## config.mk

```make
export PLATFORM = asap7
export DESIGN_NAME = wb_snoop_display_scan
export DESIGN_NICKNAME = d
export VERILOG_FILES = /design/src/rtl/wb_snoop_display_scan_pkg.sv /design/src/rtl/wb_snoop_display_scan_decode.sv /design/src/rtl/wb_snoop_display_scan.sv
export SDC_FILE = /design/constraint.sdc
export NUM_CORES = 1
export LEC_CHECK = 0
export BUFFER_PORTS_ARGS = -buffer_cell BUFx2_ASAP7_75t_R
export CORE_MARGIN = 3
export CORE_UTILIZATION = 30
export CORNER = TC
export DETAILED_ROUTE_END_ITERATION = 7
export GPL_TIMING_DRIVEN = 0
export PLACE_DENSITY = 0.56
export SLEW_MARGIN = 20
export SYNTH_ARGS = -nofsm -noshare
export SYNTH_HDL_FRONTEND = slang
export SYNTH_HIERARCHICAL = 1
export SYNTH_MINIMUM_KEEP_SIZE = 0
export SYNTH_SLANG_ARGS = --single-unit
```

## constraint.sdc

```tcl
# times in ps, capacitances in fF
create_clock -name clk -period 655 [get_ports clk]
set_input_delay 98.25 -clock clk [delete_from_list [all_inputs] [get_ports clk]]
set_output_delay 98.25 -clock clk [all_outputs]
set_load 3 [all_outputs]
```

## src/rtl/wb_snoop_display_scan_pkg.sv

```systemverilog
// Shared constants for the writeback snoop display:
// glyph table, special glyphs, digit count, register indices.
package wb_snoop_display_scan_pkg;

  localparam int NUM_DIGITS = 6;

  localparam logic [6:0] SEG_DASH  = 7'h40;
  localparam logic [6:0] SEG_BLANK = 7'h00;

  // Element i is the {g,f,e,d,c,b,a} glyph of hex digit i.
  localparam logic [15:0][6:0] SEG_GLYPH = {
    7'h71, 7'h79, 7'h5E, 7'h39,
    7'h7C, 7'h77, 7'h6F, 7'h7F,
    7'h07, 7'h7D, 7'h6D, 7'h66,
    7'h4F, 7'h5B, 7'h06, 7'h3F
  };

  localparam logic [4:0] REG_T0 = 5'd8;
  localparam logic [4:0] REG_T1 = 5'd9;
  localparam logic [4:0] REG_T2 = 5'd10;
  localparam logic [4:0] REG_S0 = 5'd16;
  localparam logic [4:0] REG_S1 = 5'd17;
  localparam logic [4:0] REG_S2 = 5'd18;
  localparam logic [4:0] REG_S3 = 5'd19;
  localparam logic [4:0] REG_S4 = 5'd20;

endpackage

```

## src/rtl/wb_snoop_display_scan_decode.sv

```systemverilog
// hex_seg7_decode: combinational nibble -> segment glyph.
// Ports: nibble_i (4b hex digit), seg_o (7b {g,f,e,d,c,b,a}).
module hex_seg7_decode
  import wb_snoop_display_scan_pkg::*;
(
  input  logic [3:0] nibble_i,
  output logic [6:0] seg_o
);

  assign seg_o = SEG_GLYPH[nibble_i];

endmodule

```

## src/rtl/wb_snoop_display_scan.sv

```systemverilog
// Snoops the writeback port, captures one register, scans it onto a
// 6-digit muxed 7-seg display. Ports: clk/reset, writeback bundle,
// freeze/blank_lz controls, seg/digit_sel display, capture status.
module wb_snoop_display_scan
  import wb_snoop_display_scan_pkg::*;
#(
  parameter logic [4:0] WATCH_REG = REG_S1,
  parameter int         SCAN_DIV  = 50000
) (
  input  logic        clk,
  input  logic        reset,
  input  logic        reg_write,
  input  logic [4:0]  write_reg,
  input  logic [31:0] write_data,
  input  logic        freeze,
  input  logic        blank_lz,
  output logic [6:0]  seg,
  output logic [5:0]  digit_sel,
  output logic [23:0] captured,
  output logic        capture_valid,
  output logic [7:0]  update_count
);

  localparam int DW = (SCAN_DIV > 1) ? $clog2(SCAN_DIV) : 1;
  localparam logic [DW-1:0] DIV_LAST = DW'(SCAN_DIV - 1);
  localparam logic [2:0] IDX_LAST = 3'(NUM_DIGITS - 1);

  logic [DW-1:0] div_cnt_q, div_cnt_d;
  logic [2:0]    digit_idx_q, digit_idx_d;
  logic [23:0]   cap_q, cap_d;
  logic          valid_q, valid_d;
  logic [7:0]    cnt_q, cnt_d;
  logic [6:0]    seg_q, seg_d;
  logic [5:0]    sel_q, sel_d;

  logic          tick;
  logic          hit;
  logic [23:0]   hi;
  logic [6:0]    glyph;

  assign tick = (div_cnt_q == DIV_LAST);
  assign hit  = reg_write & (write_reg == WATCH_REG)
              & (WATCH_REG != 5'd0) & ~freeze;

  // Nibbles k..5 of the held value; zero means leading zeros.
  assign hi = cap_q >> {digit_idx_q, 2'b00};

  hex_seg7_decode u_dec (
    .nibble_i (hi[3:0]),
    .seg_o    (glyph)
  );

  always_comb begin
    div_cnt_d   = tick ? '0 : div_cnt_q + 1'b1;
    digit_idx_d = digit_idx_q;
    if (tick)
      digit_idx_d = (digit_idx_q == IDX_LAST) ? 3'd0
                                              : digit_idx_q + 3'd1;
    cap_d   = cap_q;
    valid_d = valid_q;
    cnt_d   = cnt_q;
    if (hit) begin
      cap_d   = write_data[23:0];
      valid_d = 1'b1;
      cnt_d   = (cnt_q == 8'hFF) ? cnt_q : cnt_q + 8'd1;
    end
  end

  // Select and segments come from the same pre-edge state, so they
  // switch together and never mix two digits.
  always_comb begin
    sel_d = 6'b000001 << digit_idx_q;
    if (!valid_q)
      seg_d = SEG_DASH;
    else if (blank_lz && digit_idx_q != 3'd0 && hi == 24'd0)
      seg_d = SEG_BLANK;
    else
      seg_d = glyph;
  end

  always_ff @(posedge clk) begin
    if (reset) begin
      div_cnt_q   <= '0;
      digit_idx_q <= 3'd0;
      cap_q       <= 24'd0;
      valid_q     <= 1'b0;
      cnt_q       <= 8'd0;
      seg_q       <= SEG_DASH;
      sel_q       <= 6'b000001;
    end else begin
      div_cnt_q   <= div_cnt_d;
      digit_idx_q <= digit_idx_d;
      cap_q       <= cap_d;
      valid_q     <= valid_d;
      cnt_q       <= cnt_d;
      seg_q       <= seg_d;
      sel_q       <= sel_d;
    end
  end

  assign seg           = seg_q;
  assign digit_sel     = sel_q;
  assign captured      = cap_q;
  assign capture_valid = valid_q;
  assign update_count  = cnt_q;

endmodule

```

## Yosys cells after proc, flatten, opt, wreduce, memory -nomap -nowiden

Memory sizes are Yosys's and may differ from the RTL's.
Cells that the tools add are included.
W data, S select, Z words.

- Register bits: 65
- Memory bits (read-only): 112
- Logic and storage cells: 35
- Input bits: 42
- Latch bits: 0
- Memories kept: 1
- Output and inout port bits: 46
- Memory bits (writable): 0

Memories:

| name | depth | width | rd ports | clocked after Yosys merged registers in | write ports | RTL line | text |
|---|---|---|---|---|---|---|---|
| (no name shown) | 16 | 7 | 1 | 0 | 0 | wb_snoop_display_scan_decode.sv:10 | `assign seg_o = SEG_GLYPH[nibble_i];` |

- Add/subtract/negate cells: 3
- Equal/unequal tests: 4
- Multiply operators: 0
- Divide/modulo/power cells: 0
- $lt $le $gt $ge: 1
- Shift operators: 2
- Bitwise operators: 5
- Reduce and logical (&&, ||, !) cells: 8
- Mux-type cells: 3

Operators by type and width:

| operator | count |
|---|---|
| $logic_not A24 Y1 | 1 |
| $shr A24 B5 Y24 | 1 |
| $add A16 B1 Y16 const B | 1 |
| $eq A16 B16 Y1 const B | 1 |
| $mux W7 | 2 |
| $add A8 B1 Y8 const B | 1 |
| $eq A8 B8 Y1 const B | 1 |
| $shl A1 B3 Y6 const A | 1 |
| $eq A5 B5 Y1 const B | 1 |
| $lt A4 B5 Y1 const B | 1 |
| $reduce_or A2 Y1 | 2 |
| $add A3 B1 Y3 const B | 1 |
| $eq A3 B3 Y1 const B | 1 |
| $mux W3 | 1 |
| $not A1 Y1 | 3 |
| $reduce_bool A3 Y1 | 1 |
| $reduce_or A3 Y1 | 1 |
| $and A1 B1 Y1 | 2 |
| $logic_and A1 B1 Y1 | 2 |
| $reduce_and A2 Y1 | 1 |

## Longest topological paths before layout

Gate-level depths: netlist of the first run.

- Depth in word-level cells: 4
- Depth in mapped cells: 10
- Gate-level depth less buffers: 7

## Modules after synthesis

The synthesis of the first run kept the hierarchy.

By module, submodules not included:

| module | cells each | area an instance (um2) | instances |
|---|---|---|---|
| wb_snoop_display_scan | 338 | 42.880 | 1 |
| hex_seg7_decode | 36 | 3.543 | 1 |

## Worst setup path after synthesis of the first run

OpenSTA, ideal clock, no wires.

- Kind: reg-to-reg
- Start: register digit_idx_q[0]
- End: register seg_q[0], in the netlist seg[0]
- Cell stages (with the launch flop): 11
- Path buffers: 3
- Setup slack: 340.6 ps
- Data arrival time: 294.0 ps
- Setup time: 20.4 ps
- Cells stage by stage: DFFHQNx1 > BUFx6f > BUFx12f > NOR2x1 > AO21x1 > AO222x2 > BUFx3 > XOR2x2 > OR3x1 > AND3x1 > AND3x1

- Elaborated cells between the ends (all ways): 8
- Those cells by class: shift: 1; mux: 1; reduce/logical: 5; memory: 1

RTL lines:

| what | RTL line | text |
|---|---|---|
| start: declaration | wb_snoop_display_scan.sv:29 | `logic [2:0] digit_idx_q, digit_idx_d;` |
| start signal: assignment | wb_snoop_display_scan.sv:92 | `digit_idx_q <= digit_idx_d;` |
| $shr A24 B5 Y24 | wb_snoop_display_scan.sv:46 | `assign hi = cap_q >> {digit_idx_q, 2'b00};` |
| named net hi[0] | wb_snoop_display_scan.sv:38 | `logic [23:0] hi;` |
| $mem_v2 Z16 W7 | n/a |  |
| $mux W7 (not written as such) | wb_snoop_display_scan_decode.sv:10 |  |
| named net glyph[0] | wb_snoop_display_scan.sv:39 | `logic [6:0] glyph;` |
| end signal: assignment | wb_snoop_display_scan.sv:96 | `seg_q <= seg_d;` |
| end: declaration | wb_snoop_display_scan.sv:33 | `logic [6:0] seg_q, seg_d;` |

The timed path passes the listed nets, and every way through them passes these cells. The select of a mux whose other input is x is not followed.
A chain may end at the register's enable or synchronous reset.

## Worst setup path after layout of the first run

Same ends and word-level chain as after synthesis.

==> PnR_summary.wiki, run 1 <==
{| class="wikitable"
! Metric !! Value
|-
| Area of all placed cells without fillers || 57.02 um2
|-
| Unrepaired setup endpoints after global routing || false
|-
| Number of buffers created by CTS || 9
|-
| Post-route non-filler standard cell count || 558
|-
| Area fraction in and, or, nand and nor cells after synthesis || 28.83%
|-
| Worst Reg2Reg Path Length in Cells || 10
|-
| Finished Core Util || around 38%
|-
| Worst Path Class, Setup || register to register
|-
| Drt drc || 0
|-
| Xor and xnor area share after synthesis || about 3.5%
|-
| Largest family of logic cells by synthesized area || simple AND/OR/NAND/NOR gates
|-
| Via density || a little under 6
|-
| Outcome || finished, final reports clean
|-
| DR WL M4 || 180 um
|-
| Fin nets || 505
|-
| Proportion of layout cells with a drive suffix above 1 || between 40% and 50%
|-
| Slew at the pin closest to its max-slew limit || 57.95 ps
|-
| Critical Path RT || 706 ps
|-
| Pin count of the biggest net entering global routing || 14
|-
| Placed Instances || 542
|-
| DIE HEIGHT || 18.44 um
|-
| Number of resized instances in the post-cts repair step || 0
|-
| Portion of synthesized cell area occupied by the leading cell type || 40.83%
|-
| First-pass GRT wire length || 1.690 mm
|-
| Power Density || 4178 mW/mm2
|-
| Worst slack on hold paths || 60.84 ps
|-
| Synth-to-Final Area Change || 22.83%
|-
| Instance count along the most critical hold path || 1
|-
| Final antenna-violating net count || 0
|-
| CP Capture Type || register
|-
| Final Hold Violating Endpoints || 0
|-
| Final count of pins violating max slew || 0
|-
| Synthesized instance count || 374
|-
| Startpoint Class || register
|-
| Dominant cell type by area after synthesis || DFFHQNx1
|-
| LEAKAGE || 59.43 nW
|-
| Largest driver fanout on the critical path || 10
|-
| Number of global-route vias before repair || 3,162
|-
| Compound-Gate Fraction of Synth Area || 16.05%
|-
| Final setup fails || 0
|-
| Maximum clock frequency || roughly 3000 MHz
|-
| Half-perimeter wire length after detailed placement || 907.5 um
|-
| Worst skew pair latency || between 60 and 70 ps
|-
| Setup Fix Bufs, Post-CTS || 0
|-
| Post-Synthesis Mean Instance Area || 0.1241 um2
|-
| Clk buf depth || 2
|-
| Worst slew margin || 81.89%
|-
| Number of H-tree branching levels || 3
|-
| Clock tree from TritonCTS || built
|-
| Worst setup slack before clock tree synthesis || 327.0 ps
|-
| Wire length on M2 || 413 um
|-
| Number of antenna diodes || 0
|-
| Total Power || 238.2 uW
|-
| Period Utilization, post-route || a little over 50%
|-
| Reg clk slew, reported paths || 26 ps
|-
| Placement-stage cell area || 54.73 um2
|-
| Quantity of hold-fixing buffers added after cts || 0
|-
| Overall via count from detail_route || 3,322
|-
| Full die area || 340.0 um2
|-
| Register area share after synthesis || 40.83%
|-
| Number of top-level pins || approximately 90
|-
| Clock Tree Root || BUFx4
|-
| DR WL M3 || ~460 um
|-
| Average wire length per cell after detail routing || 1.978 um
|-
| Wirelength, routed || 1.104 mm
|-
| Netlist cell types || 30
|-
| Synthesized-area fraction occupied by adder cells || less than 1%
|-
| Total negative slack || 0 ps
|-
| Drt initial violations || about 140
|-
| Drt first pass iters || 4
|-
| Number of input and output port buffers inserted || slightly below 80
|-
| Final worst setup slack || 322.4 ps
|-
| Aggregate global-route resource usage || 3.972%
|-
| Synthesis Warnings || 33
|-
| Gr ovfl total || 0
|-
| FF+latch count, synth || 65
|-
| Die outline width || 18.44 um
|-
| Worst endpoint data arrival time || between 300 and 400 ps
|-
| Top area cells in the synthesized netlist || DFFHQNx1 41%, OA211x2 7.8%, NAND2x1 6.4%, INVx1 5.9%, AND3x1 4.7%
|-
| Tmin final || about 330 ps
|-
| Net count after synthesis || 416
|-
| Effective utilization at floorplan || 30.90%
|-
| Max Cap Viol || 0
|-
| Number of clock sinks seen by CTS || 65
|-
| Class of the most critical hold timing path || register to register
|-
| Peak supply drop || approximately 1700 uV
|-
| Mapped cell area || 46.42 um2
|-
| Last weighted congestion value of the routability-driven placer || 0.5276
|-
| Rows || 45
|-
| Placeable core region || between 150 and 200 um2
|-
| Largest clock skew in the final design || 4.778 ps
|}
==> worst max-delay path: stages (launching register included) <==
cell	delay (ps)
DFFHQNx1	57
BUFx6f	25
BUFx12f	21
NOR2x1	10
AO21x1	24
AO222x2	46
BUFx3	30
XOR2x2	36
OR3x1	15
AND3x1	24
AND3x1	24
==> kinds of logic after synthesis <==
family | Yosys count
fa+ha+maj | 1
compound gates | 66
flops | 65
xor+xnor | 10
simple gates | 146
buf+inv | 86
==> power breakdown <==
part	switching, mW	leakage (nW)	internal [mW]
Clock	0.0486	3.12	0.0594
Sequential	0.00113	14.2	0.118
Combinational	0.00496	42.1	0.00619
==> flip-flops by register name (all words and copies together), names as in the netlist <==
register / cells
digit_idx_q: 3
digit_sel: 6
captured: 24
div_cnt_q: 16
seg: 7
capture_valid: 1
update_count: 8
==> layer usage <==
layer / up-vias / part of all wire, % / global-route usage (%)
M7: - / 0 / 0
M6: 0 / 0 / 0
M5: 0 / 4.9 / 1.400
M4: 45 / 16 / 4.168
M3: 165 / 41 / 6.671
M2: 1681 / 37 / 7.546
M1: 1431 / - / -
==> Yosys cell counts (all sizes together) <==
cell    number
OR5          5
NAND2       34
AO222        4
OR4         12
AOI21        3
INV         65
AO21        15
NOR3         2
MAJ          1
AND4         8
AND3        25
OA21         8
AND5         1
DFFHQN      65
OR3         18
OR2          5
AND2        15
NOR2        21
OAI21        4
AOI211       1
BUF         21
OA211       31
XOR2         4
XNOR2        6
==> cells in the final DEF (no fill, tap or decap) <==
master / instances
BUFx4f: 1
XOR2x2: 4
OR2x2: 5
AOI211x1: 1
XNOR2x2: 6
AO21x2: 1
INVx1: 63
OR3x1: 18
NOR2x1: 21
INVx2: 2
BUFx2: 91
BUFx4: 9
AND5x1: 1
INVx5: 3
OR4x1: 12
OR5x1: 5
OA21x2: 8
NAND2x1: 34
BUFx12f: 1
AOI21x1: 3
AND2x2: 15
MAJx2: 1
OAI21x1: 4
DFFHQNx1: 65
OA211x2: 31
BUFx24: 2
BUFx6f: 3
INVx6: 1
INVx3: 1
AO222x2: 4
BUFx3: 3
AND4x1: 8
NOR3x1: 2
AND3x1: 25
AO21x1: 14
==> worst paths after layout <==
check	end	startpoint	slack [ps]
setup / recovery	seg[0]	digit_idx_q[0]	322
hold / removal	capture_valid	capture_valid	61
setup reg to reg	seg[0]	digit_idx_q[0]	322
hold reg to reg	capture_valid	capture_valid	61
==> cell type report <==
cell class	instances	area [um2]
fill	783	93.22
multi-input combinational	223	22.57
sequential	65	18.95
timing repair buffer	78	5.686
inverter	65	2.872
tap	90	2.624
buffer	21	2.027
clock buffer	11	1.793
clock inverter	5	0.4957
Note: power is estimated with default switching activity, not from simulation.
==> run 2, diff against run 1 <==
==> constraint.sdc (replaced) <==
# times in ps, capacitances in fF
create_clock -name clk -period 340 [get_ports clk]
set_input_delay 51 -clock clk [delete_from_list [all_inputs] [get_ports clk]]
set_output_delay 51 -clock clk [all_outputs]
set_load 3 [all_outputs]
==> run 2 against run 1 <==
Clock power is 93% higher. Fmax is 0.63% higher. Final cell count stayed put. Worst setup slack worse by 310 ps. Wire length stayed put. First-iteration DRC count stayed put. Sequential cell count stayed put. Clock-buffer cell count stayed put. Die area stayed put. Largest power group unchanged.
==> PnR_summary.wiki, run 2 (synthesis results as in run 1) <==
{| class="wikitable"
! Metric !! Value
|-
| First-pass GRT wire length || 1.690 mm (unchanged)
|-
| Worst setup slack before clock tree synthesis || 11.99 ps (-315.0 ps)
|-
| Gr ovfl total || 0 (unchanged)
|-
| Number of clock sinks seen by CTS || 65 (unchanged)
|-
| Finished Core Util || 37.97% (about the same)
|-
| Worst skew pair latency || 65 ps (about the same)
|-
| Largest driver fanout on the critical path || 10 (unchanged)
|-
| Fillers || 782 (-0.13%)
|-
| Final worst setup slack || 9.435 ps (-312.9 ps)
|-
| Drt drc || 0 (unchanged)
|-
| Most common cell after layout, fill and taps aside || BUFx2
|-
| Instance count along the most critical hold path || 2 (+1)
|-
| Critical Path RT || 391 ps (-315 ps)
|-
| Number of antenna diodes || 0 (unchanged)
|-
| Die outline width || 18.44 um (unchanged)
|-
| Class of the most critical hold timing path || input port to register
|-
| Worst Reg2Reg Path Length in Cells || 10 (unchanged)
|-
| Total negative slack || 0 ps (unchanged)
|-
| Reg clk slew, reported paths || 26 ps (about the same)
|-
| Outcome || finished, final reports clean
|-
| Worst endpoint data arrival time || 382 ps (-2 ps)
|-
| Number of input and output port buffers inserted || 78 (unchanged)
|-
| WHS Endpoint || update_count[2]
|-
| Final antenna-violating net count || 0 (unchanged)
|-
| Average wire length per cell after detail routing || 1.978 um (unchanged)
|-
| Wirelength, routed || 1.104 mm (unchanged)
|-
| Period Utilization, post-route || 97.23% (+46 points)
|-
| Full die area || 340.0 um2 (unchanged)
|-
| Via density || 5.950 (about the same)
|-
| Clock Tree Root || BUFx4
|-
| Largest clock skew in the final design || 4.813 ps (+0.03548 ps)
|-
| Number of top-level pins || 88 (unchanged)
|-
| DIE HEIGHT || 18.44 um (unchanged)
|-
| Half-perimeter wire length after detailed placement || 907.5 um (unchanged)
|-
| Final Hold Violating Endpoints || 0 (unchanged)
|-
| LEAKAGE || 59.50 nW (+0.11%)
|-
| Drt initial violations || 136 (unchanged)
|-
| Final setup fails || 0 (unchanged)
|-
| Fin nets || 505 (unchanged)
|-
| Unrepaired setup endpoints after global routing || false
|-
| Worst Path Class, Setup || register to register
|-
| Number of H-tree branching levels || 3 (unchanged)
|-
| Startpoint of the worst-slack reg-to-reg timing path || digit_idx_q[0]
|-
| Proportion of layout cells with a drive suffix above 1 || 41.03% (unchanged)
|-
| Effective utilization at floorplan || 30.90% (unchanged)
|-
| Slew at the pin closest to its max-slew limit || 57.95 ps (unchanged)
|-
| Maximum clock frequency || 3025 MHz (+0.63%)
|-
| Rows || 45 (unchanged)
|-
| Total Power || 458.8 uW (+93%)
|-
| CP Capture Type || register
|-
| Placeable core region || 150.2 um2 (unchanged)
|-
| Worst slew margin || 81.89% (unchanged)
|-
| Number of buffers created by CTS || 9 (unchanged)
|-
| Max Cap Viol || 0 (unchanged)
|-
| Tmin final || 330.6 ps (-2.080 ps)
|-
| Clock tree from TritonCTS || built
|-
| R2R setup slack || 9 ps (-313 ps)
|-
| Synth-to-Final Area Change || 22.89% (about the same)
|-
| RR Endpoint || seg[0]
|-
| Start point of the worst min-delay path || reset
|-
| Last weighted congestion value of the routability-driven placer || 0.5276 (unchanged)
|-
| Clk buf depth || 2 (unchanged)
|-
| Aggregate global-route resource usage || 3.972% (unchanged)
|-
| Startpoint Class || register
|-
| Number of global-route vias before repair || 3,162 (unchanged)
|-
| Power Density || 8043 mW/mm2 (+93%)
|-
| Leading cell types in the layout, fill and taps excluded || 91 x BUFx2, 65 x DFFHQNx1, 63 x INVx1, 34 x NAND2x1, 31 x OA211x2
|-
| Max reg flops || 24 (unchanged)
|-
| Peak supply drop || 3274 uV (+93%)
|-
| Final count of pins violating max slew || 0 (unchanged)
|-
| Drt first pass iters || 4 (unchanged)
|-
| Pin count of the biggest net entering global routing || 14 (unchanged)
|-
| Overall via count from detail_route || 3,320 (-0.060%)
|}
-- run 2: cell count changes in the layout (fill, tap and decap cells not counted) --
| cell | change |
|---|---|
| BUFx3 | -1 |
| BUFx4f | +1 |
-- run 2: per-layer routing --
layer	vias up	routed length (um)	track usage [%]
M1	1431	-	-
M2	1684	414	7.546
M3	160	453	6.671
M4	45	180	4.168
M5	0	54	1.400
M6	0	0	0
M7	-	0	0
-- run 2: worst max-delay path, stage by stage (launching register included) --
cell and delay (ps):
DFFHQNx1 57, BUFx6f 25, BUFx12f 21, NOR2x1 10, AO21x1 24, AO222x2 47
BUFx4f 28, XOR2x2 35, OR3x1 15, AND3x1 24, AND3x1 24
-- run 2: final cells by class --
cell class / instances / area (um2) / share of cell area, %
Buffer: 21 / 2.056 / 3.603
Clock buffer: 11 / 1.793 / 3.143
Clock inverter: 5 / 0.4957 / 0.8689
Inverter: 65 / 2.872 / 5.035
Multi-Input combinational cell: 223 / 22.57 / 39.56
Sequential cell: 65 / 18.95 / 33.22
Tap cell: 90 / 2.624 / 4.600
Timing Repair Buffer: 78 / 5.686 / 9.967
-- run 2: report_power, final --
group / internal [mW] / leakage, nW / total, mW / switching [mW]
clock: 0.115 / 3.12 / 0.208 / 0.0935
sequential: 0.227 / 14.2 / 0.229 / 0.00217
combinational: 0.0119 / 42.2 / 0.0215 / 0.00956
-- run 2: how the worst max path moves through the flow --
stage,cells after the start,to,slack [ps],start
final,10,seg[0],9,digit_idx_q[0]
after detailed placement,10,seg[0],12,digit_idx_q[0]
after CTS,8,seg[6],7,digit_idx_q[0]
after global routing,8,seg[6],1,digit_idx_q[0]
after global placement,10,seg[0],11,digit_idx_q[0]
after floorplan,10,seg[0],26,digit_idx_q[0]
-- run 2: timing repair --
item	CTS	global route
endpoints found under the setup margin	0	2
hold buffers	0	0
setup buffers	0	0
resized for setup	0	1
-- run 2: stage by stage --
| step | std cells | cell area (um2) | hold slack [ps] |
|---|---|---|---|
| finish | 558 | 57.05 | 15.02 |
| global route | 558 | 57.05 | 10.73 |
| global placement | 542 | 54.73 | 59.99 |
| CTS | 558 | 57.02 | 14.05 |
| detailed placement | 542 | 54.73 | 61.33 |
| floorplan | 374 | 46.42 | 57.39 |
==> run 3, diff against run 2 <==
--- a/config.mk
+++ b/config.mk
@@ -5,13 +5,14 @@
 export SDC_FILE = /design/constraint.sdc
 export NUM_CORES = 1
 export LEC_CHECK = 0
+export ABC_AREA = 1
 export BUFFER_PORTS_ARGS = -buffer_cell BUFx2_ASAP7_75t_R
 export CORE_MARGIN = 3
 export CORE_UTILIZATION = 30
 export CORNER = TC
 export DETAILED_ROUTE_END_ITERATION = 7
 export GPL_TIMING_DRIVEN = 0
-export PLACE_DENSITY = 0.56
+export PLACE_DENSITY = 0.55
 export SLEW_MARGIN = 20
 export SYNTH_ARGS = -nofsm -noshare
 export SYNTH_HDL_FRONTEND = slang
==> run 3 against run 2 <==
Fmax increased by 4.3%. Critical endpoint is now seg[3]. Combinational power rose by 15%. Largest power group unchanged. Non-clock buffer count unchanged.
==> PnR_summary.wiki, run 3 <==
{| class="wikitable"
! Metric !! Value
|-
| FF+latch count, synth || 65 (unchanged)
|-
| Total negative slack || 0 ps (unchanged)
|-
| Startpoint of the worst-slack reg-to-reg timing path || digit_idx_q[0]
|-
| Worst setup slack before clock tree synthesis || -3.424 ps (-15.41 ps)
|-
| CP Capture Type || register
|-
| Gr ovfl total || 0 (unchanged)
|-
| Overall via count from detail_route || 3,672 (+11%)
|-
| Quantity of hold-fixing buffers added after cts || 0 (unchanged)
|-
| Clk buf depth || 2 (unchanged)
|-
| Average wire length per cell after detail routing || 1.894 um (-4.3%)
|-
| Class of the most critical hold timing path || input port to register
|-
| DIE HEIGHT || 19.51 um (+5.8%)
|-
| Netlist cell types || 30 (unchanged)
|-
| Placement-stage cell area || 63.38 um2 (+16%)
|-
| Full die area || 380.6 um2 (+12%)
|-
| LEAKAGE || 70.73 nW (+19%)
|-
| Largest driver fanout on the critical path || 10 (unchanged)
|-
| Most common cell in the netlist || INVx1
|-
| Clock Tree Root || BUFx4
|-
| Final Hold Violating Endpoints || 0 (unchanged)
|-
| Final worst setup slack || 22.94 ps (+13.51 ps)
|-
| Register area share after synthesis || 34.61% (-6.2 points)
|-
| Proportion of layout cells with a drive suffix above 1 || 39.63% (-1.4 points)
|-
| Worst skew pair latency || 63 ps (-2 ps)
|-
| Fraction of synthesis flops using an asynchronous set or reset pin || 0% (unchanged)
|-
| RR Endpoint || seg[3]
|-
| Critical Path RT || 388 ps (-3 ps)
|-
| Period Utilization, post-route || 93.25% (-4.0 points)
|-
| Internal power component || 346.6 uW (-2.0%)
|-
| Half-perimeter wire length after detailed placement || 1.015 mm (+12%)
|-
| Number of global-route vias before repair || 3,543 (+12%)
|-
| Max reg flops || 24 (unchanged)
|-
| Worst Reg2Reg Path Length in Cells || 14 (+4)
|-
| Slew at the pin closest to its max-slew limit || 73.32 ps (+15.38 ps)
|-
| Main flop type after synthesis || DFFHQNx1
|-
| Peak supply drop || 1833 uV (-44%)
|-
| Area of all placed cells without fillers || 65.55 um2 (+15%)
|-
| Number of antenna diodes || 0 (unchanged)
|-
| Top cells by count, synth || 78 x INVx1, 65 x DFFHQNx1, 53 x OA21x2
|-
| Via density || 5.711 (-4.0%)
|-
| Aggregate global-route resource usage || 3.955% (-0.017 points)
|-
| Final antenna-violating net count || 0 (unchanged)
|-
| Switching portion of total power || 21.38% (-1.6 points)
|-
| Mapped cell area || 54.76 um2 (+18%)
|-
| Final setup fails || 0 (unchanged)
|-
| Number of H-tree branching levels || 3 (unchanged)
|-
| Last weighted congestion value of the routability-driven placer || 0.5290 (+0.27%)
|-
| Net count after synthesis || 491 (+18%)
|-
| Unrepaired setup endpoints after global routing || false
|-
| Clock tree from TritonCTS || built
|-
| Number of input and output port buffers inserted || 79 (+1.3%)
|-
| Critical Path Source || digit_idx_q[0]
|-
| Wirelength, routed || 1.218 mm (+10%)
|-
| Share of total power in sequential cells || 51.8% (+1.8 points)
|-
| Power spent charging and discharging nets || 94.29 uW (-10%)
|-
| Effective utilization at floorplan || 30.78% (-0.11 points)
|-
| Leading cell types in the layout, fill and taps excluded || 89 x BUFx2, 78 x INVx1, 64 x DFFHQNx1, 53 x OA21x2, 43 x NOR2x1
|-
| Reg clk slew, reported paths || 22 ps (-4 ps)
|-
| R2R setup slack || 23 ps (+14 ps)
|-
| Outcome || finished, final reports clean
|-
| Post-Synthesis Mean Instance Area || 0.1220 um2 (-1.7%)
|-
| Portion of synthesized cell area occupied by the leading cell type || 34.61% (-6.2 points)
|-
| Number of buffers created by CTS || 9 (unchanged)
|-
| Top area cells in the synthesized netlist || DFFHQNx1 35%, OA21x2 9.9%, NOR2x1 6.9%, NAND2x1 6.5%, INVx1 6.2%
|-
| Number of clock sinks seen by CTS || 65 (unchanged)
|-
| Synthesized instance count || 449 (+20%)
|-
| Maximum clock frequency || 3154 MHz (+4.3%)
|-
| Drt drc || 0 (unchanged)
|-
| Tmin final || 317.1 ps (-13.51 ps)
|-
| Crit path capture || seg[3]
|-
| Final count of pins violating max slew || 0 (unchanged)
|-
| Largest clock skew in the final design || 3.794 ps (-1.020 ps)
|-
| Worst endpoint data arrival time || 365 ps (-17 ps)
|-
| Die outline width || 19.51 um (+5.8%)
|-
| Dominant cell type by area after synthesis || DFFHQNx1
|-
| Drt initial violations || 98 (-28%)
|-
| Fin nets || 583 (+15%)
|-
| Worst Path Class, Setup || register to register
|-
| Placeable core region || 177.9 um2 (+18%)
|-
| Startpoint Class || register
|-
| Synthesis Warnings || 33 (unchanged)
|-
| First-pass GRT wire length || 1.906 mm (+13%)
|-
| Rows || 49 (+8.9%)
|-
| Max Cap Viol || 0 (unchanged)
|-
| Fraction of power consumed by combinational cells || 5.6% (+0.9 points)
|-
| Synth-to-Final Area Change || 19.70%
|-
| Number of top-level pins || 88 (unchanged)
|-
| Pin count of the biggest net entering global routing || 11 (-3)
|-
| Most common cell after layout, fill and taps aside || BUFx2
|-
| Power Density || 6727 mW/mm2 (-16%)
|-
| Clock network power share || 42.6% (-2.7 points)
|-
| Total Power || 441.0 uW (-3.9%)
|-
| Drt first pass iters || 4 (unchanged)
|-
| Worst slew margin || 77.09% (-4.8 points)
|}
-- run 3: cell count changes after synthesis, moves of 9 or more --
| cell | change |
|---|---|
| OR3x1 | -15 |
| NOR2x1 | +22 |
| NAND2x2 | +14 |
| OA211x2 | -31 |
| INVx1 | +15 |
| OA21x2 | +45 |
| AOI21x1 | +22 |
| OAI21x1 | +18 |
| OR4x1 | -9 |
-- run 3: repair_timing --
| item | 4_1_cts | 5_1_grt |
|---|---|---|
| resized for setup | 1 | 0 |
| setup endpoints to repair | 1 | 3 |
| pin swaps | 0 | 0 |
| setup buffers | 0 | 2 |
| hold endpoints to repair | 0 | 0 |
-- run 3: critical path, cell delays in order (launching register included) --
cell and delay, ps:
DFFHQNx1 62, BUFx12f 27, INVx6 10, NAND2x2 13, INVx1 25, NAND2x1 16
OAI21x1 13, OR2x2 28, BUFx12f 21, INVx8 10, OAI21x1 17, NOR2x1 17
AOI21x1 15, INVx1 11, NOR2x1 11
-- run 3: cells by family after synthesis --
family / synth area share, %
XOR/XNOR: 1.464
flip-flops: 34.61
AO/OA/AOI/OAI: 22.23
buffers and inverters: 12.09
AND/OR/NAND/NOR: 29.61
-- run 3: metrics by stage --
step | hold WS (ps) | util, % | instances
finish | 9.571 | 36.85 | 643
CTS | 6.930 | 36.75 | 641
floorplan | 54.04 | - | 449
global route | 3.876 | 36.85 | 643
global placement | 57.47 | 35.63 | 626
detailed placement | 57.61 | 35.63 | 626
-- run 3: power by group through the flow --
stage / sequential [mW] / clock [mW] / combinational [mW]
2_1_floorplan: 0.238 / 0 / 0.0156
3_3_place_gp: 0.238 / 0 / 0.0249
3_5_place_dp: 0.238 / 0 / 0.0251
4_1_cts: 0.228 / 0.191 / 0.0251
5_1_grt: 0.228 / 0.199 / 0.0262
6_report: 0.228 / 0.188 / 0.0248
-- run 3: final cells by class --
type | count | area (um2)
repair buffers | 81 | 5.934
well taps | 98 | 2.858
multi-input cells | 279 | 29.19
fillers | 878 | 112.3
clock buffers | 15 | 1.983
flip-flops and latches | 65 | 18.97
plain buffers | 18 | 2.493
inverters | 87 | 4.126
-- run 3: layer usage --
layer	up-vias	wire length, um	part of all wire (%)	global-route usage [%]
M7	-	0	0	0
M6	0	0	0	0
M5	0	70	5.7	1.949
M4	57	140	11	2.653
M3	131	503	41	6.652
M2	1893	503	41	8.325
M1	1591	-	-	-
-- run 3: worst min-delay path by stage --
| stage | from | endpoint | slack [ps] | cells after the start |
|---|---|---|---|---|
| after CTS | write_data[6] | captured[6] | 7 | 2 |
| final | write_data[21] | captured[21] | 10 | 2 |
| after floorplan | div_cnt_q[10] | div_cnt_q[10] | 54 | 1 |
| after detailed placement | div_cnt_q[10] | div_cnt_q[10] | 58 | 1 |
| after global placement | div_cnt_q[10] | div_cnt_q[10] | 57 | 1 |
| after global routing | write_data[6] | captured[6] | 4 | 2 |
